This design was run with modified .lib files in place of the original ASAP7 PDK's. Gate delays, capacitances and power were changed (see the excerpt below), so these are not the results of the original ASAP7. The PDK's .lef, .gds and wire RC files are unchanged.

[src/rtl/demux.sv]
// ---------------------------------------------------------------------------
// demux
//   Routes an upstream valid/ready word stream to one of three output
//   channels, or discards it. Each channel owns a 2-entry first-word
//   fall-through FIFO, so a routed word shows up on its channel one cycle
//   after it is accepted. Discarded words are counted with a saturating
//   8-bit counter.
//
// Ports
//   clk                 rising-edge clock
//   rst                 synchronous active-high reset
//   select   [1:0]      0..2 = destination channel, 3 = discard
//   data_i   [W-1:0]    upstream word
//   valid_i             upstream word present
//   ready_o             upstream word is accepted this cycle (combinational)
//   dataK_o  [W-1:0]    channel K head word (0 when empty), K = 0..2
//   validK_o            channel K non-empty
//   readyK_i            channel K consumer takes the head word
//   drop_cnt_o [7:0]    number of discarded words, saturating at 255
// ---------------------------------------------------------------------------
module demux #(
  parameter int D_WIDTH = 8
) (
  input  logic               clk,
  input  logic               rst,
  input  logic [1:0]         select,
  input  logic [D_WIDTH-1:0] data_i,
  input  logic               valid_i,
  output logic               ready_o,
  output logic [D_WIDTH-1:0] data0_o,
  output logic               valid0_o,
  input  logic               ready0_i,
  output logic [D_WIDTH-1:0] data1_o,
  output logic               valid1_o,
  input  logic               ready1_i,
  output logic [D_WIDTH-1:0] data2_o,
  output logic               valid2_o,
  input  logic               ready2_i,
  output logic [7:0]         drop_cnt_o
);

  localparam int NUM_CH = 3;

  // Bit 3 stands for the discard destination, which is never full, so
  // ready_o can be looked up directly with select.
  logic [3:0]         w_full;
  logic               w_accept;
  logic [NUM_CH-1:0]  w_pop_req;
  logic [NUM_CH-1:0]  w_valid;
  logic [D_WIDTH-1:0] w_data [NUM_CH];
  logic [7:0]         r_drop_cnt;

  assign w_full[3]  = 1'b0;
  assign w_pop_req  = {ready2_i, ready1_i, ready0_i};

  // A pop in the same cycle does not free a slot for the upstream word:
  // ready_o looks only at the current occupancy.
  assign ready_o  = !rst && !w_full[select];
  assign w_accept = valid_i && ready_o;

  genvar gi;
  generate
    for (gi = 0; gi < NUM_CH; gi++) begin : g_ch
      logic [1:0]         r_cnt;
      logic [D_WIDTH-1:0] r_mem [2];   // slot 0 is always the head
      logic               w_push;
      logic               w_pop;

      assign w_push = w_accept && (select == 2'(gi));
      assign w_pop  = (r_cnt != 2'd0) && w_pop_req[gi];

      always_ff @(posedge clk) begin
        if (rst) begin
          r_cnt     <= 2'd0;
          r_mem[0]  <= '0;
          r_mem[1]  <= '0;
        end else begin
          case ({w_push, w_pop})
            2'b11: begin
              // Only reachable with one entry: the head leaves and the new
              // word becomes the head, occupancy stays at one.
              r_mem[0] <= data_i;
            end
            2'b01: begin
              r_mem[0] <= r_mem[1];
              r_mem[1] <= '0;
              r_cnt    <= r_cnt - 2'd1;
            end
            2'b10: begin
              if (r_cnt == 2'd0) begin
                r_mem[0] <= data_i;
              end else begin
                r_mem[1] <= data_i;
              end
              r_cnt <= r_cnt + 2'd1;
            end
            default: ;
          endcase
        end
      end

      assign w_full[gi]  = (r_cnt == 2'd2);
      assign w_valid[gi] = (r_cnt != 2'd0);
      assign w_data[gi]  = w_valid[gi] ? r_mem[0] : '0;
    end
  endgenerate

  always_ff @(posedge clk) begin
    if (rst) begin
      r_drop_cnt <= 8'd0;
    end else if (w_accept && (select == 2'd3) && (r_drop_cnt != 8'hFF)) begin
      r_drop_cnt <= r_drop_cnt + 8'd1;
    end
  end

  assign data0_o    = w_data[0];
  assign data1_o    = w_data[1];
  assign data2_o    = w_data[2];
  assign valid0_o   = w_valid[0];
  assign valid1_o   = w_valid[1];
  assign valid2_o   = w_valid[2];
  assign drop_cnt_o = r_drop_cnt;

endmodule

[config.mk]
export PLATFORM = asap7
export DESIGN_NAME = demux
export DESIGN_NICKNAME = d
export VERILOG_FILES = /design/src/rtl/demux.sv
export SDC_FILE = /design/constraint.sdc
export NUM_CORES = 1
export LEC_CHECK = 0
export ABC_AREA = 1
export BC_NLDM_LIB_FILES = /design/modified/asap7sc7p5t_AO_RVT_FF_nldm_211120.lib /design/modified/asap7sc7p5t_INVBUF_RVT_FF_nldm_220122.lib /design/modified/asap7sc7p5t_OA_RVT_FF_nldm_211120.lib /design/modified/asap7sc7p5t_SIMPLE_RVT_FF_nldm_211120.lib /design/modified/asap7sc7p5t_SEQ_RVT_FF_nldm_220123.lib
export BUFFER_PORTS_ARGS = -buffer_cell BUFx2_ASAP7_75t_R
export CORE_MARGIN = 1.2
export CORE_UTILIZATION = 55
export CORNER = BC
export DETAILED_ROUTE_END_ITERATION = 12
export HOLD_SLACK_MARGIN = 12.0
export PLACE_DENSITY_LB_ADDON = 0.1
export SKIP_LAST_GASP = 1
export SYNTH_ARGS = -nofsm -noshare
export SYNTH_HDL_FRONTEND = slang
export SYNTH_SLANG_ARGS = --single-unit
export TNS_END_PERCENT = 5
[constraint.sdc]
# times in ps, capacitances in fF
create_clock -name clk -period 440 [get_ports clk]
set_clock_uncertainty 10 [all_clocks]
set_input_delay 88 -clock clk [delete_from_list [all_inputs] [get_ports clk]]
set_output_delay 88 -clock clk [all_outputs]
set_load 5 [all_outputs]
[asap7_excerpts/config.mk]
# From asap7/config.mk (excerpt)
# A value set with ?= is a default, which the design's own settings replace.
export DONT_USE_CELLS          = *x1p*_ASAP7* *xp*_ASAP7*
export DONT_USE_CELLS          += SDF* ICG*
export MIN_ROUTING_LAYER       ?= M2
export MIN_CLK_ROUTING_LAYER   ?= M4
export MAX_ROUTING_LAYER       ?= M7
[asap7_excerpts/tech.lef]
# From asap7/lef/asap7_tech_1x_201209.lef (excerpt)
LAYER M1
  TYPE ROUTING ;
  DIRECTION VERTICAL ;
  PITCH 0.036 ;
  WIDTH 0.018 ;
END M1
LAYER M2
  TYPE ROUTING ;
  DIRECTION HORIZONTAL ;
  WIDTH 0.018 ;
  PITCH 0.045 0.036 ;
END M2
LAYER M3
  TYPE ROUTING ;
  DIRECTION VERTICAL ;
  PITCH 0.036 ;
  WIDTH 0.018 ;
END M3
LAYER M4
  TYPE ROUTING ;
  DIRECTION HORIZONTAL ;
  PITCH 0.048 ;
  WIDTH 0.024 ;
END M4
LAYER M5
  TYPE ROUTING ;
  DIRECTION VERTICAL ;
  PITCH 0.048 ;
  WIDTH 0.024 ;
END M5
LAYER M6
  TYPE ROUTING ;
  DIRECTION HORIZONTAL ;
  PITCH 0.064 ;
  WIDTH 0.032 ;
END M6
LAYER M7
  TYPE ROUTING ;
  DIRECTION VERTICAL ;
  PITCH 0.064 ;
  WIDTH 0.032 ;
  TYPE ROUTING ;
  DIRECTION VERTICAL ;
END M7
# From asap7/lef/asap7sc7p5t_28_R_1x_220121a.lef (excerpt)
SITE asap7sc7p5t
  CLASS CORE ;
  SIZE 0.054 BY 0.270 ;
END asap7sc7p5t
[asap7_excerpts/setRC.tcl]
# From asap7/setRC.tcl (excerpt)
# Resistance in kohm and capacitance in fF, per um of wire. Final timing uses extracted values instead.
set_layer_rc -layer M2 -resistance 4.62311E-02 -capacitance 1.84542E-01
set_layer_rc -layer M3 -resistance 3.63251E-02 -capacitance 1.53955E-01
set_layer_rc -layer M4 -resistance 2.03083E-02 -capacitance 1.89434E-01
set_layer_rc -layer M5 -resistance 1.93005E-02 -capacitance 1.71593E-01
set_layer_rc -layer M6 -resistance 1.18619E-02 -capacitance 1.76146E-01
set_layer_rc -layer M7 -resistance 1.25311E-02 -capacitance 1.47030E-01
set_wire_rc -signal -resistance 3.23151E-02 -capacitance 1.73323E-01
set_wire_rc -clock -resistance 5.13971E-02 -capacitance 1.44549E-01
[asap7_excerpts/modified/cells.lib]
/* modified .lib (not the original values) */
/* An excerpt, not the whole library; the values are the modified ones that the flow read. It holds,
   for a selection of cell families, the type with the most total area after synthesis of run 1. It
   also covers part of the worst setup path after synthesis of run 1. Some of that path's arcs have
   their delay table, with only the index points near the path's slews and loads. Where several
   tables fit an arc's edges, the slowest sets its delay; tables that set no delay on this path are
   left out. The other tables are samples, cut to their first index points. Units and nominal
   conditions, the same in each file, are given once. Other cells, attributes and tables are
   omitted. */
/* /design/modified/asap7sc7p5t_AO_RVT_FF_nldm_211120.lib (modified) */
library (asap7sc7p5t_AO_RVT_FF_nldm_211120) {
  delay_model : table_lookup;
  capacitive_load_unit (1,ff);
  leakage_power_unit : "1pW";
  time_unit : "1ps";
  voltage_unit : "1V";
  input_threshold_pct_fall : 50;
  input_threshold_pct_rise : 50;
  nom_voltage : 0.77;
  output_threshold_pct_fall : 50;
  output_threshold_pct_rise : 50;
  slew_lower_threshold_pct_fall : 10;
  slew_lower_threshold_pct_rise : 10;
  slew_upper_threshold_pct_fall : 90;
  slew_upper_threshold_pct_rise : 90;
  lu_table_template (delay_template_7x7_x1) {
    variable_1 : input_net_transition;
    variable_2 : total_output_net_capacitance;
  }
  cell (AO21x1_ASAP7_75t_R) {
    area : 0.08748;
    pin (Y) {
      direction : output;
      function : "(A1 * A2) + (B)";
      timing () {
        related_pin : "A1";
        timing_sense : positive_unate;
        timing_type : combinational;
        cell_fall (delay_template_7x7_x1) {
          index_1 ("20, 40, 80");
          index_2 ("1.44, 2.88");
          values ( \
            "25.6166, 30.2844", \
            "30.8538, 35.6556", \
            "38.451, 43.1767" \
          );
        }
      }
    }
    pin (A1) {
      direction : input;
      capacitance : 0.861811;
    }
    pin (A2) {
      direction : input;
      capacitance : 0.8815;
    }
    pin (B) {
      direction : input;
      capacitance : 0.881904;
    }
  }
  cell (AOI21x1_ASAP7_75t_R) {
    area : 0.11664;
    leakage_power () {
      value : 109.878;
    }
    pin (Y) {
      direction : output;
      function : "(!A1 * !B) + (!A2 * !B)";
    }
    pin (A1) {
      direction : input;
      capacitance : 1.72331;
    }
    pin (A2) {
      direction : input;
      capacitance : 1.51478;
    }
    pin (B) {
      direction : input;
      capacitance : 1.72585;
    }
  }
}
/* /design/modified/asap7sc7p5t_INVBUF_RVT_FF_nldm_220122.lib (modified) */
library (asap7sc7p5t_INVBUF_RVT_FF_nldm_211120) {
  lu_table_template (delay_template_7x7_x1) {
    variable_1 : input_net_transition;
    variable_2 : total_output_net_capacitance;
  }
  cell (BUFx4f_ASAP7_75t_R) {
    area : 0.11664;
    pin (Y) {
      direction : output;
      function : "A";
      timing () {
        related_pin : "A";
        timing_sense : positive_unate;
        timing_type : combinational;
        cell_rise (delay_template_7x7_x1) {
          index_1 ("20, 40, 80");
          index_2 ("11.52, 23.04");
          values ( \
            "29.5557, 39.6022", \
            "34.3168, 44.3996", \
            "40.3948, 50.521" \
          );
        }
      }
    }
    pin (A) {
      direction : input;
      capacitance : 1.42783;
    }
  }
  cell (BUFx6f_ASAP7_75t_R) {
    area : 0.1458;
    leakage_power () {
      value : 315.725;
    }
    pin (Y) {
      direction : output;
      function : "A";
    }
    pin (A) {
      direction : input;
      capacitance : 1.74644;
    }
  }
  cell (INVx1_ASAP7_75t_R) {
    area : 0.04374;
    leakage_power () {
      value : 33.2685;
    }
    pin (Y) {
      direction : output;
      function : "!A";
    }
    pin (A) {
      direction : input;
      capacitance : 0.752088;
    }
  }
  cell (INVx2_ASAP7_75t_R) {
    area : 0.05832;
    pin (Y) {
      direction : output;
      function : "!A";
      timing () {
        related_pin : "A";
        timing_sense : negative_unate;
        timing_type : combinational;
        cell_rise (delay_template_7x7_x1) {
          index_1 ("10, 20");
          index_2 ("1.44, 2.88, 5.76, 11.52");
          values ( \
            "5.6497, 7.67634, 11.0974, 17.9675", \
            "7.43306, 10.1366, 14.255, 21.122" \
          );
        }
      }
    }
    pin (A) {
      direction : input;
      capacitance : 1.4525;
    }
  }
}
/* /design/modified/asap7sc7p5t_OA_RVT_FF_nldm_211120.lib (modified) */
library (asap7sc7p5t_OA_RVT_FF_nldm_211120) {
  lu_table_template (delay_template_7x7_x1) {
    variable_1 : input_net_transition;
    variable_2 : total_output_net_capacitance;
  }
  power_lut_template (power_template_7x7_x1) {
    variable_1 : input_transition_time;
    variable_2 : total_output_net_capacitance;
  }
  cell (OAI21x1_ASAP7_75t_R) {
    area : 0.11664;
    leakage_power () {
      value : 71.4282;
    }
    pin (Y) {
      direction : output;
      function : "(!A1 * !A2) + (!B)";
      timing () {
        related_pin : "A2";
        timing_sense : negative_unate;
        timing_type : combinational;
        cell_fall (delay_template_7x7_x1) {
          index_1 ("10, 20, 40");
          index_2 ("0.72, 1.44");
          values ( \
            "8.23667, 10.0888", \
            "9.78771, 11.8804", \
            "11.897, 14.4821" \
          );
        }
      }
      timing () {
        related_pin : "B";
        timing_sense : negative_unate;
        timing_type : combinational;
        when : "(!A1 * A2)";
        cell_rise (delay_template_7x7_x1) {
          index_1 ("10, 20");
          index_2 ("0.72, 1.44");
          values ( \
            "6.75132, 8.28067", \
            "8.78578, 10.866" \
          );
        }
      }
      internal_power () {
        related_pin : "B";
        when : "(!A1 * A2)";
        rise_power (power_template_7x7_x1) {
          index_1 ("5, 10");
          index_2 ("0.72, 1.44, 2.88");
          values ( \
            "0.260032, 0.26506, 0.272053", \
            "0.254008, 0.257042, 0.263453" \
          );
        }
      }
    }
    pin (A1) {
      direction : input;
      capacitance : 1.21443;
    }
    pin (A2) {
      direction : input;
      capacitance : 1.05734;
    }
    pin (B) {
      direction : input;
      capacitance : 1.35131;
    }
  }
}
/* /design/modified/asap7sc7p5t_SIMPLE_RVT_FF_nldm_211120.lib (modified) */
library (asap7sc7p5t_SIMPLE_RVT_FF_nldm_250407) {
  lu_table_template (delay_template_7x7) {
    variable_1 : input_net_transition;
    variable_2 : total_output_net_capacitance;
  }
  power_lut_template (power_template_7x7) {
    variable_1 : input_transition_time;
    variable_2 : total_output_net_capacitance;
  }
  cell (AND2x2_ASAP7_75t_R) {
    area : 0.08748;
    cell_leakage_power : 66.7143;
    leakage_power () {
      value : 66.7143;
    }
    pin (Y) {
      direction : output;
      function : "(A * B)";
      timing () {
        related_pin : "A";
        timing_sense : positive_unate;
        timing_type : combinational;
        cell_rise (delay_template_7x7) {
          index_1 ("5, 10");
          index_2 ("1.44, 2.88");
          values ( \
            "24.9217, 29.189", \
            "26.5851, 30.8484" \
          );
        }
      }
    }
    pin (A) {
      direction : input;
      capacitance : 0.667322;
    }
    pin (B) {
      direction : input;
      capacitance : 0.680873;
    }
  }
  cell (NAND2x1_ASAP7_75t_R) {
    area : 0.08748;
    cell_leakage_power : 87.6274;
    leakage_power () {
      value : 87.6274;
    }
    pin (Y) {
      direction : output;
      function : "(!A) + (!B)";
      timing () {
        related_pin : "B";
        timing_sense : negative_unate;
        timing_type : combinational;
        cell_fall (delay_template_7x7) {
          index_1 ("20, 40, 80");
          index_2 ("0.72, 1.44");
          values ( \
            "7.75226, 10.2574", \
            "9.28427, 12.6462", \
            "10.8072, 15.1505" \
          );
        }
      }
      internal_power () {
        related_pin : "B";
        rise_power (power_template_7x7) {
          index_1 ("5, 10, 20");
          index_2 ("0.72, 1.44, 2.88");
          values ( \
            "0.176115, 0.19255, 0.207588", \
            "0.160627, 0.174886, 0.191472", \
            "0.155152, 0.163682, 0.175127" \
          );
        }
      }
    }
    pin (A) {
      direction : input;
      capacitance : 1.29478;
    }
    pin (B) {
      direction : input;
      capacitance : 1.29666;
    }
  }
  cell (NOR2x1_ASAP7_75t_R) {
    area : 0.08748;
    cell_leakage_power : 36.2396;
    leakage_power () {
      value : 36.2396;
    }
    pin (Y) {
      direction : output;
      function : "(!A * !B)";
    }
    pin (A) {
      direction : input;
      capacitance : 1.48164;
    }
    pin (B) {
      direction : input;
      capacitance : 1.5017;
    }
  }
  cell (NOR3x1_ASAP7_75t_R) {
    area : 0.16038;
    pin (Y) {
      direction : output;
      function : "(!A * !B * !C)";
      timing () {
        related_pin : "A";
        timing_sense : negative_unate;
        timing_type : combinational;
        cell_fall (delay_template_7x7) {
          index_1 ("80, 160");
          index_2 ("1.44, 2.88");
          values ( \
            "22.5942, 30.2425", \
            "29.7349, 39.7562" \
          );
        }
      }
    }
    pin (A) {
      direction : input;
      capacitance : 1.95191;
    }
    pin (B) {
      direction : input;
      capacitance : 1.89923;
    }
    pin (C) {
      direction : input;
      capacitance : 1.84579;
    }
  }
  cell (OR4x1_ASAP7_75t_R) {
    area : 0.10206;
    cell_leakage_power : 100.386;
    leakage_power () {
      value : 100.386;
    }
    pin (Y) {
      direction : output;
      function : "(A) + (B) + (C) + (D)";
      timing () {
        related_pin : "A";
        timing_sense : positive_unate;
        timing_type : combinational;
        cell_rise (delay_template_7x7) {
          index_1 ("5, 10");
          index_2 ("0.72, 1.44, 2.88");
          values ( \
            "10.8746, 13.1199, 17.3309", \
            "12.4284, 14.6764, 18.8997" \
          );
        }
      }
    }
    pin (A) {
      direction : input;
      capacitance : 0.696346;
    }
    pin (B) {
      direction : input;
      capacitance : 0.650464;
    }
    pin (C) {
      direction : input;
      capacitance : 0.649074;
    }
    pin (D) {
      direction : input;
      capacitance : 0.66827;
    }
  }
  cell (XOR2x2_ASAP7_75t_R) {
    area : 0.16038;
    cell_leakage_power : 132.485;
    leakage_power () {
      value : 132.485;
    }
    pin (Y) {
      direction : output;
      function : "(A * !B) + (!A * B)";
      timing () {
        related_pin : "A";
        timing_sense : non_unate;
        timing_type : combinational;
        cell_rise (delay_template_7x7) {
          index_1 ("5, 10");
          index_2 ("1.44, 2.88");
          values ( \
            "31.451, 34.9709", \
            "33.4488, 36.9744" \
          );
        }
      }
    }
    pin (A) {
      direction : input;
      capacitance : 1.01574;
    }
    pin (B) {
      direction : input;
      capacitance : 1.10337;
    }
  }
}
/* /design/modified/asap7sc7p5t_SEQ_RVT_FF_nldm_220123.lib (modified) */
library (asap7sc7p5t_SEQ_RVT_FF_nldm_220123) {
  lu_table_template (delay_template_7x7) {
    variable_1 : input_net_transition;
    variable_2 : total_output_net_capacitance;
  }
  power_lut_template (passive_power_template_7x1) {
    variable_1 : input_transition_time;
  }
  cell (DFFHQNx1_ASAP7_75t_R) {
    area : 0.2916;
    leakage_power () {
      value : 132.614;
    }
    pin (QN) {
      direction : output;
      function : "IQN";
      timing () {
        related_pin : "CLK";
        timing_sense : non_unate;
        timing_type : rising_edge;
        cell_rise (delay_template_7x7) {
          index_1 ("5, 10, 20");
          index_2 ("0.72, 1.44, 2.88");
          values ( \
            "52.9952, 58.2253, 66.7767", \
            "55.4646, 60.6323, 69.1934", \
            "59.49, 64.7233, 73.273" \
          );
        }
      }
    }
    pin (CLK) {
      direction : input;
      capacitance : 0.53245;
      internal_power () {
        when : "(!D * !QN)";
        fall_power (passive_power_template_7x1) {
          index_1 ("5, 10");
          values ( \
            "0.416065, 0.412706" \
          );
        }
      }
    }
    pin (D) {
      direction : input;
      capacitance : 0.633777;
    }
    ff (IQN,IQNN) {
      clocked_on : "CLK";
      next_state : "!D";
    }
  }
}
Results with the modified .lib:
Yosys cells after proc, flatten, opt, wreduce, memory -nomap -nowiden:

Memory sizes are Yosys's and may differ from the RTL's.
Index checks and enable logic that the tools add are counted.

* equal/unequal tests: 16
* reductions and logical operators: 22
* $add $sub $neg: 7
* muxes and demuxes: 67
* magnitude comparators: 1
* bitwise operators: 15

Operators with widths (count)
* $mux W8: 18
* $mux W1: 45
* $eq A2 B2 Y1 const B: 11
* $or A1 B1 Y1: 15
* $pmux W2 S2: 3
* $reduce_bool A2 Y1: 6
* $logic_and A1 B1 Y1: 10
* $add A8 B1 Y8 const B: 1
* $eq A2 B1 Y1 const B: 4
* $logic_not A2 Y1: 4
* $ne A8 B8 Y1 const B: 1
* $add A2 B1 Y2 const B: 3
* $sub A2 B1 Y2 const B: 3
* $lt A2 B3 Y1 const B: 1
* $bmux W1 S2: 1
* $logic_not A1 Y1: 2

* memories kept: 3
* bits of input ports: 16
* output and inout port bits: 36
* register bits after elaboration: 14
* memory bits (writable): 48

Memory list
* g_ch[0].r_mem: depth 2, bits a word 8, read ports 2, clocked after Yosys merged registers in 0, wr ports 2, line 65 `logic [D_WIDTH-1:0] r_mem [2];`
* g_ch[1].r_mem: depth 2, bits a word 8, read ports 2, clocked after Yosys merged registers in 0, wr ports 2, line 65
* g_ch[2].r_mem: depth 2, bits a word 8, read ports 2, clocked after Yosys merged registers in 0, wr ports 2, line 65

Logic depth before layout (Yosys ltp):

Gate-level depths: netlist of run 1.

* depth in word-level cells: 14
* depth in mapped cells: 12
* gate-level depth less buffers: 11

Least setup slack after synthesis of run 1:

OpenSTA, ideal clock, no wires.

* path kind: input-to-reg
* from: in select[1]
* to: mem g_ch[1].r_mem[0][5]
* cell stages on the path: 12
* setup slack: 71.0 ps
* data required time: 408.7 ps
* arrival: 337.7 ps
* cell sequence: BUFx6f > NOR2x2 > INVx2 > OAI21x1 > OAI21x1 > NOR3x1 > BUFx3 > AO21x1 > INVx2 > BUFx4f > NAND2x1 > OAI21x1

RTL lines
* start: declaration: line 26 `input logic [1:0] select,`
* end: declaration: line 65

Worst setup path in the final report of run 1:

* from: reg g_ch[0].r_cnt[0]
* to: out ready_o

* longest elaborated chain between the ends: 5

RTL lines
* start: declaration: line 64 `logic [1:0] r_cnt;`
* start signal: assignment: line 87 `r_cnt <= r_cnt - 2'd1;`
* start signal: assignment: line 95 `r_cnt <= r_cnt + 2'd1;`
* $eq A2 B2 Y1: line 102 `assign w_full[gi] = (r_cnt == 2'd2);`
* $bmux W1 S2: line 58 `assign ready_o = !rst && !w_full[select];`
* $mux W1 (implied by the code): line 58
* $logic_not A1 Y1: line 58
* $logic_and A1 B1 Y1: line 58
* end: declaration: line 29 `output logic ready_o,`

No other way between the ends. The select of a mux whose other input is x is not followed.

The excerpt's cells in the synthesized netlist of run 1:

Cells by type
* DFFHQNx1: count 62, area 18.079 µm²
* OAI21x1: count 90, area 10.498 µm²
* NAND2x1: count 80, area 6.998 µm²
* NOR2x1: count 62, area 5.424 µm²
* INVx1: count 66, area 2.887 µm²
* AOI21x1: count 8, area 0.933 µm²
* OR4x1: count 6, area 0.612 µm²
* BUFx6f: count 4, area 0.583 µm²
* AO21x1: count 4, area 0.350 µm²
* NOR3x1: count 2, area 0.321 µm²
* AND2x2: count 3, area 0.262 µm²
* BUFx4f: count 2, area 0.233 µm²
* INVx2: count 3, area 0.175 µm²
* XOR2x2: count 1, area 0.160 µm²
* types not in the excerpt (10): count 57, area 6.342 µm²
* all cells: count 450, area 53.859 µm²

Cell delays on the worst setup path before layout of run 1:

OpenSTA, ideal clock, no wires.

* path kind: input-to-reg
* input arrival: 88.0 ps

Arcs
* BUFx6f: pins A -> Y, transitions rise -> rise, slew at the input 0.0 ps, fanout 6, load capacitance 9.00 fF, cell delay 16.7 ps, arrival at the output 104.7 ps
* NOR2x2: pins B -> Y, transitions rise -> fall, slew at the input 15.9 ps, fanout 2, load capacitance 2.99 fF, cell delay 11.9 ps, arrival at the output 116.7 ps
* INVx2: pins A -> Y, transitions fall -> rise, slew at the input 13.3 ps, fanout 2, load capacitance 2.83 fF, cell delay 8.4 ps, arrival at the output 125.1 ps
* OAI21x1: pins A2 -> Y, transitions rise -> fall, slew at the input 10.4 ps, fanout 1, load capacitance 1.06 fF, cell delay 9.2 ps, arrival at the output 134.2 ps
* OAI21x1: pins A2 -> Y, transitions fall -> rise, slew at the input 16.2 ps, fanout 6, load capacitance 11.28 fF, cell delay 43.6 ps, arrival at the output 177.8 ps
* NOR3x1: pins A -> Y, transitions rise -> fall, slew at the input 81.8 ps, fanout 2, load capacitance 2.21 fF, cell delay 26.9 ps, arrival at the output 204.7 ps
* BUFx3: pins A -> Y, transitions fall -> fall, slew at the input 31.2 ps, fanout 10, load capacitance 12.28 fF, cell delay 37.9 ps, arrival at the output 242.6 ps
* AO21x1: pins A1 -> Y, transitions fall -> fall, slew at the input 30.5 ps, fanout 1, load capacitance 1.45 fF, cell delay 28.4 ps, arrival at the output 271.0 ps
* INVx2: pins A -> Y, transitions fall -> rise, slew at the input 14.6 ps, fanout 7, load capacitance 9.20 fF, cell delay 16.6 ps, arrival at the output 287.6 ps
* BUFx4f: pins A -> Y, transitions rise -> rise, slew at the input 26.6 ps, fanout 10, load capacitance 12.30 fF, cell delay 31.8 ps, arrival at the output 319.5 ps
* NAND2x1: pins B -> Y, transitions rise -> fall, slew at the input 28.1 ps, fanout 1, load capacitance 1.35 fF, cell delay 10.9 ps, arrival at the output 330.3 ps
* OAI21x1: pins B -> Y, transitions fall -> rise, slew at the input 14.2 ps, fanout 1, load capacitance 0.63 fF, cell delay 7.4 ps, arrival at the output 337.7 ps

* arrival: 337.7 ps
* data required time: 408.7 ps
* setup slack: 71.0 ps

Results with the modified .lib:
==> results by group, run 1 <==
Floorplan
  – Die Footprint: ~150 sq um
  – Initial Utilization: between 50 and 60%
  – Die Y: 12.30 um
  – Floorplan row count: 36
  – Die W: 12.30 um
  – Ports: 52
  – CORE AREA: 95.53 sq um

STA
  – Period utilization: a little over nine tenths
  – Max-slew headroom: between 50% and 60%
  – RSZ-0062 raised after global routing: no
  – Setup violators final: 0
  – Crit path time final: approximately 400 ps
  – Worst Max-Slew Pin Slew: ~130 ps
  – Setup_tns: 0 ps
  – Slew Limit Fails: 0
  – Final hold vios: 0
  – FMAX: about 2400 MHz

Status
  – Status: finished, final reports clean

Place
  – GP Congestion: roughly 0.56
  – Placed Area: roughly 60 sq um
  – Placed Instances: between 500 and 600
  – HPWL after DPL: roughly 700 um
  – Port Buf Inserts: 51

Clocking
  – CTS Buffer Depth: 2
  – CTS Root Cell: BUFx2
  – Clock latency on the worst-skew pair: between 60 and 70 ps
  – TritonCTS buffer count: 9
  – CTS-repair resized insts: 0
  – Clock tree sinks: a little over 60
  – Clock slew at reported path FFs: roughly 30 ps
  – H-tree Lvls: 3
  – TritonCTS clock tree: built
  – Cts hold-fix bufs: 0
  – Post-CTS Setup Repair Bufs: 0

Logic synthesis
  – Main combinational cell family by area after synthesis: simple AND/OR/NAND/NOR gates
  – Yosys warns: 1
  – Async SR Flop Fraction: 0%
  – Share of the yosys chip area belonging to registers: 33.57%
  – Most common cell in the netlist: OAI21x1
  – Most common flop cell mapped by yosys: DFFHQNx1
  – Adder-Cell Fraction of Synth Area: 0%
  – Fraction of the mapped netlist area in compound gates: between 20 and 30%
  – Post-synthesis simple-gate area fraction: around 31%
  – Top post-synthesis cells by count: OAI21x1 (90), NAND2x1 (80), INVx1 (66)
  – Netlist Area Pre-Place: 53.86 sq um
  – Top cell type's share of synthesized area: 33.57%
  – Syn nets: around 470
  – Largest area contributor in the netlist: DFFHQNx1
  – Synthesized flop and latch total: just over 60
  – Xor-xnor portion of the synthesized cell area: 0.2978%
  – Syn Area/Cell: 0.1197 sq um
  – Number of distinct library cells after synthesis: 24
  – Cells after Synth: between 400 and 500
  – Synth top area cells: DFFHQNx1 (34%), OAI21x1 (19%), NAND2x1 (13%), NOR2x1 (10%), INVx1 (5.4%)

Run
  – Max-cap violation count: 0

Global route
  – Total track usage: between 7 and 8%
  – First-pass GRT wire length: about 1500 um
  – Pin count of the biggest net entering global routing: 21
  – Vias in the first global route: 3415
  – Remaining global-route overflow: 0

Critical path
  – Slowest cell on crit path: DFFHQNx1
  – Critical path cell sequence: INVx1 -> NOR2x1 -> OAI21x1 -> OAI21x1 -> INVx3 -> BUFx2
  – Worst path required time: between 300 and 400 ps
  – Crit-path most repeated cell: OAI21x1
  – Buf/Inv on CP: 3
  – Crit Path Max Fanout: 6
  – Arr. time, crit path: ~310 ps
  – Reg2reg setup slack: approximately 48 ps
  – Element type at the critical path start: flop
  – Setup CP Type: reg -> out
  – Crit. End Element: primary output
  – CP top delay family: flip-flops
  – CP max stage delay: between 90 and 100 ps

Route
  – Initial DRC Count: 22
  – Post-Route WL: 893 um
  – M2 wire length: approximately 370 um
  – DR vias: 3524
  – Top sig layer: M5
  – M4 WL post-DR: 64 um
  – Residual DRC count: 0
  – M3 routed WL: about 430 um
  – WL per Instance: 1.542 um
  – Vias/cell: between 6 and 7
  – Drt pass-1 iters: 4
  – Remaining antenna violation count after routing: 0

Pwr
  – P_leak: approximately 36 nW
  – Pwr/cell area: 7828 nW/um^2
  – Worst ir drop on vdd: between 2000 and 2500 uV
  – Final total power: roughly 0.00047 W

Final layout
  – Multi-input gate area in the final layout: around 31 sq um
  – Share of cells above drive strength 1: a little under a quarter
  – Final design utilization: between 60 and 70%
  – Diode count: 0
  – Area Overhead vs Synth: 11.04%
  – Design Area, Final: 59.81 sq um
  – Layout filler cell count: 557
  – Final cell count without fillers: ~580
  – Total Nets Final: 518
  – Register area: 18.08 sq um

Worst hold path
  – Hold WC Path Type: in -> reg
-- layout by cell type (no fill, tap or decap), drive strengths merged --
cell type / synthesis / final
OAI21: 90 / 90
OR2: 3 / 3
AO21: 4 / 4
DFFHQN: 62 / 62
NAND3: 5 / 5
OR4: 6 / 6
XOR2: 1 / 1
AND3: 2 / 2
AND2: 3 / 3
BUF: 16 / 68
INV: 70 / 75
NOR3: 3 / 3
NAND2: 87 / 87
AOI21: 8 / 8
OA21: 26 / 26
NOR2: 64 / 64
-- cell type report --
| type | count | share of cell area [%] |
|---|---|---|
| clock buffer | 11 | 1.487 |
| tap | 72 | 3.510 |
| clock inverter | 5 | 0.5119 |
| multi-input combinational | 302 | 51.93 |
| timing repair buffer | 57 | 7.094 |
| inverter | 70 | 5.241 |
| sequential | 62 | 30.23 |
-- metal layers --
layer	global-route usage [%]	vias up
M7	0	-
M6	0	0
M5	2.731	0
M4	2.701	45
M3	15.06	117
M2	16.85	1841
M1	-	1521
-- power breakdown --
group	leakage [nW]	internal [W]	total, W	switching, W
Clock	0.893	0.0000387	0.000121	0.0000821
Sequential	8.98	0.000133	0.000150	0.0000172
Combinational	25.8	0.0000355	0.000198	0.000162
Total	35.7	0.000207	0.000468	0.000261
-- metrics by stage --
stage | setup WS [ps] | hold WS [ps]
after global routing | 13.99 | 19.44
final | 28.06 | 22.87
after detailed placement | 38.40 | 42.11
after global placement | 44.09 | 41.60
after floorplan | 71.00 | 40.60
after CTS | 24.30 | 20.58
-- sequential cells by signal, indices dropped and copies added, names as in the netlist --
signal / count
drop_cnt_o: 8
g_ch.r_cnt: 6
g_ch.r_mem: 48
-- path summary, 6_finish.rpt --
check / start / end / depth (start not counted)
worst max-delay path: g_ch[0].r_cnt[0] / ready_o / 6
worst min-delay path: rst / g_ch[0].r_cnt[0] / 2
worst max register to register: g_ch[0].r_cnt[0] / g_ch[2].r_mem[0][14] / 9
worst min register to register: g_ch[0].r_mem[0][8] / g_ch[0].r_mem[0][8] / 1
-- cell families (layout without fill, tap and decap cells) --
logic type | Yosys count | in the layout
AOI/OAI and AO/OA | 128 | 128
xor gates and xnor gates | 1 | 1
buffers and inverters | 86 | 143
DFF | 62 | 62
and+or+nand+nor | 173 | 173
Note: power is estimated with default switching activity, not from simulation.
==> run 2, diff against run 1 <==
--- a/config.mk
+++ b/config.mk
@@ -14,6 +14,7 @@
 export DETAILED_ROUTE_END_ITERATION = 12
 export HOLD_SLACK_MARGIN = 12.0
 export PLACE_DENSITY_LB_ADDON = 0.1
+export REMOVE_ABC_BUFFERS = 1
 export SKIP_LAST_GASP = 1
 export SYNTH_ARGS = -nofsm -noshare
 export SYNTH_HDL_FRONTEND = slang
Results with the modified .lib:
==> run 2 against run 1 <==
Sequential cell count stayed put. Via count is 0.31% higher. Largest cell class unchanged. Clock power is 7% lower. Critical path depth stayed put. Cell count is 0.35% lower. Die area stayed put. Critical path type unchanged. Global-route usage is 0.21 points higher.
==> results by group, run 2 (synthesis results as in run 1) <==
Clocking
  – H-tree Lvls: 3 (unchanged)
  – TritonCTS buffer count: 9 (unchanged)
  – Clock tree sinks: 62 (unchanged)
  – Post-CTS Setup Repair Bufs: 0 (unchanged)
  – CTS Root Cell: BUFx2 (unchanged)
  – CTS Buffer Depth: 2 (unchanged)
  – Clock slew at reported path FFs: 27 ps (was 30 ps)
  – Cts hold-fix bufs: 0 (unchanged)
  – TritonCTS clock tree: built (unchanged)
  – Clock latency on the worst-skew pair: 63 ps (was 65 ps)
  – CTS-repair resized insts: 0 (unchanged)

Final layout
  – Commonest cells after routing, fill and taps aside: OAI21x1 (90), NAND2x1 (80), INVx1 (68), NOR2x1 (62), DFFHQNx1 (62) (unchanged)
  – Share of cells above drive strength 1: 22.97% (was 23.27%)
  – Max reg flops: 48 (unchanged)
  – Area Overhead vs Synth: 10.77% (was 11.04%)
  – Design Area, Final: 59.66 sq um (was 59.81 sq um)
  – Leading cell type in the layout, fill and taps excluded: OAI21x1 (unchanged)
  – Final design utilization: 62.45% (was 62.61%)
  – Diode count: 0 (unchanged)
  – Total Nets Final: 518 (unchanged)
  – Layout filler cell count: 537 (was 557)
  – Top reg by flops: g_ch.r_mem (unchanged)

Route
  – Initial DRC Count: 83 (was 22)
  – Post-Route WL: 913 um (was 893 um)
  – DR vias: 3535 (was 3524)
  – WL per Instance: 1.582 um (was 1.542 um)
  – Drt pass-1 iters: 4 (unchanged)
  – Remaining antenna violation count after routing: 0 (unchanged)
  – Residual DRC count: 0 (unchanged)
  – Vias/cell: 6.127 (was 6.086)

Floorplan
  – Die Footprint: 151.2 sq um (unchanged)
  – Die Y: 12.30 um (unchanged)
  – Initial Utilization: 56.38% (unchanged)
  – Floorplan row count: 36 (unchanged)
  – CORE AREA: 95.53 sq um (unchanged)
  – Die W: 12.30 um (unchanged)
  – Ports: 52 (unchanged)

Critical path
  – Critical path cell sequence: INVx1 -> NOR2x1 -> OAI21x1 -> OAI21x1 -> INVx3 -> BUFx2 (unchanged)
  – Crit Path Max Fanout: 6 (unchanged)
  – Worst path required time: 342 ps (about the same)
  – Arr. time, crit path: 312 ps (was 314 ps)
  – Crit. End Element: primary output (unchanged)
  – Element type at the critical path start: flop (unchanged)
  – Reg2reg setup slack: 47 ps (was 48 ps)
  – CP max stage delay: 93 ps (was 94 ps)
  – Setup CP Type: reg -> out (unchanged)
  – R2R Path Start: g_ch[0].r_cnt[0] (unchanged)
  – Slowest cell on crit path: DFFHQNx1 (unchanged)
  – Crit-path most repeated cell: OAI21x1 (unchanged)
  – Crit. Startpoint: g_ch[0].r_cnt[0] (unchanged)
  – Critical R2R Capture: g_ch[2].r_mem[0][13] (was g_ch[2].r_mem[0][14])
  – Reg2Reg Depth: 9 (unchanged)

STA
  – FMAX: 2439 MHz (was 2428 MHz)
  – Setup violators final: 0 (unchanged)
  – RSZ-0062 raised after global routing: no (unchanged)
  – Period utilization: 93.20% (was 93.62%)
  – Slew Limit Fails: 0 (unchanged)
  – Final hold vios: 0 (unchanged)
  – Crit path time final: 410.1 ps (was 411.9 ps)
  – Worst Max-Slew Pin Slew: 128.6 ps (was 130.3 ps)
  – Hold slack final: 24.68 ps (was 22.87 ps)
  – Max-slew headroom: 59.80% (was 59.27%)
  – Final setup margin: 29.91 ps (was 28.06 ps)

Place
  – GP Congestion: 0.5877 (was 0.5567)
  – Port Buf Inserts: 51 (unchanged)
  – Pre-CTS WS: 38.39 ps (was 38.40 ps)
  – Placed Area: 58.61 sq um (unchanged)
  – HPWL after DPL: 711.6 um (was 697.3 um)

Run
  – Max-cap violation count: 0 (unchanged)

Global route
  – Vias in the first global route: 3405 (was 3415)
  – Total track usage: 7.868% (was 7.653%)
  – Pin count of the biggest net entering global routing: 21 (unchanged)
  – Remaining global-route overflow: 0 (unchanged)
  – First-pass GRT wire length: 1537 um (was 1512 um)

Pwr
  – Worst ir drop on vdd: 2202 uV (was 2164 uV)
  – Pwr/cell area: 7742 nW/um^2 (was 7828 nW/um^2)
  – P_leak: 35.58 nW (was 35.68 nW)

Worst hold path
  – Worst Hold End: g_ch[0].r_cnt[0] (unchanged)
  – Hold Startpoint: rst (unchanged)
  – WHS Path Cells: 2 (unchanged)
  – Hold WC Path Type: in -> reg (unchanged)

Status
  – Status: finished, final reports clean (unchanged)
==> run 2: changes by cell type in the layout (fill, tap and decap cells not counted), sizes merged <==
cell,delta
INV,-2
==> run 2: per-stage QoR <==
stage	std cells	total power (W)	setup TNS, ps
2_1_floorplan	434	0.0003220	-1213
3_3_place_gp	563	0.0003524	0
3_5_place_dp	563	0.0003550	0
4_1_cts	577	0.0004661	0
5_1_grt	577	0.0004818	0
6_report	577	0.0004619	0
==> run 2: power breakdown <==
part	switching [W]	internal (W)
registers	0.0000171	0.000133
clock network	0.0000764	0.0000370
logic	0.000163	0.0000355
==> run 2: metal layers <==
metal,wire (um),track usage (%)
M2,357,17.37
M3,442,15.52
M4,75,2.331
M5,39,3.196
M6,0,0
M7,0,0
==> run 2: layout make-up <==
type	count	area [sq um]	share of cell area, %
multi-input combinational	302	31.06	52.05
sequential	62	18.08	30.30
timing repair buffer	57	4.243	7.111
inverter	70	3.135	5.254
tap	72	2.100	3.519
clock buffer	11	0.8894	1.491
clock inverter	3	0.1604	0.2688
==> run 2: how the worst max path moves through the flow <==
stage / to / slack, ps
finish: ready_o / 30
global route: ready_o / 16
CTS: ready_o / 26
detailed placement: g_ch[2].r_mem[0][13] / 38
global placement: g_ch[2].r_mem[0][9] / 44
floorplan: g_ch[0].r_mem[0][10] / -74
==> run 2: critical path, delay by kind of cell (launching register included) <==
family,cells,cell delay (ps)
flip-flops,1,93
buffers and inverters,3,81
AO/OA/AOI/OAI,2,56
AND/OR/NAND/NOR,1,17
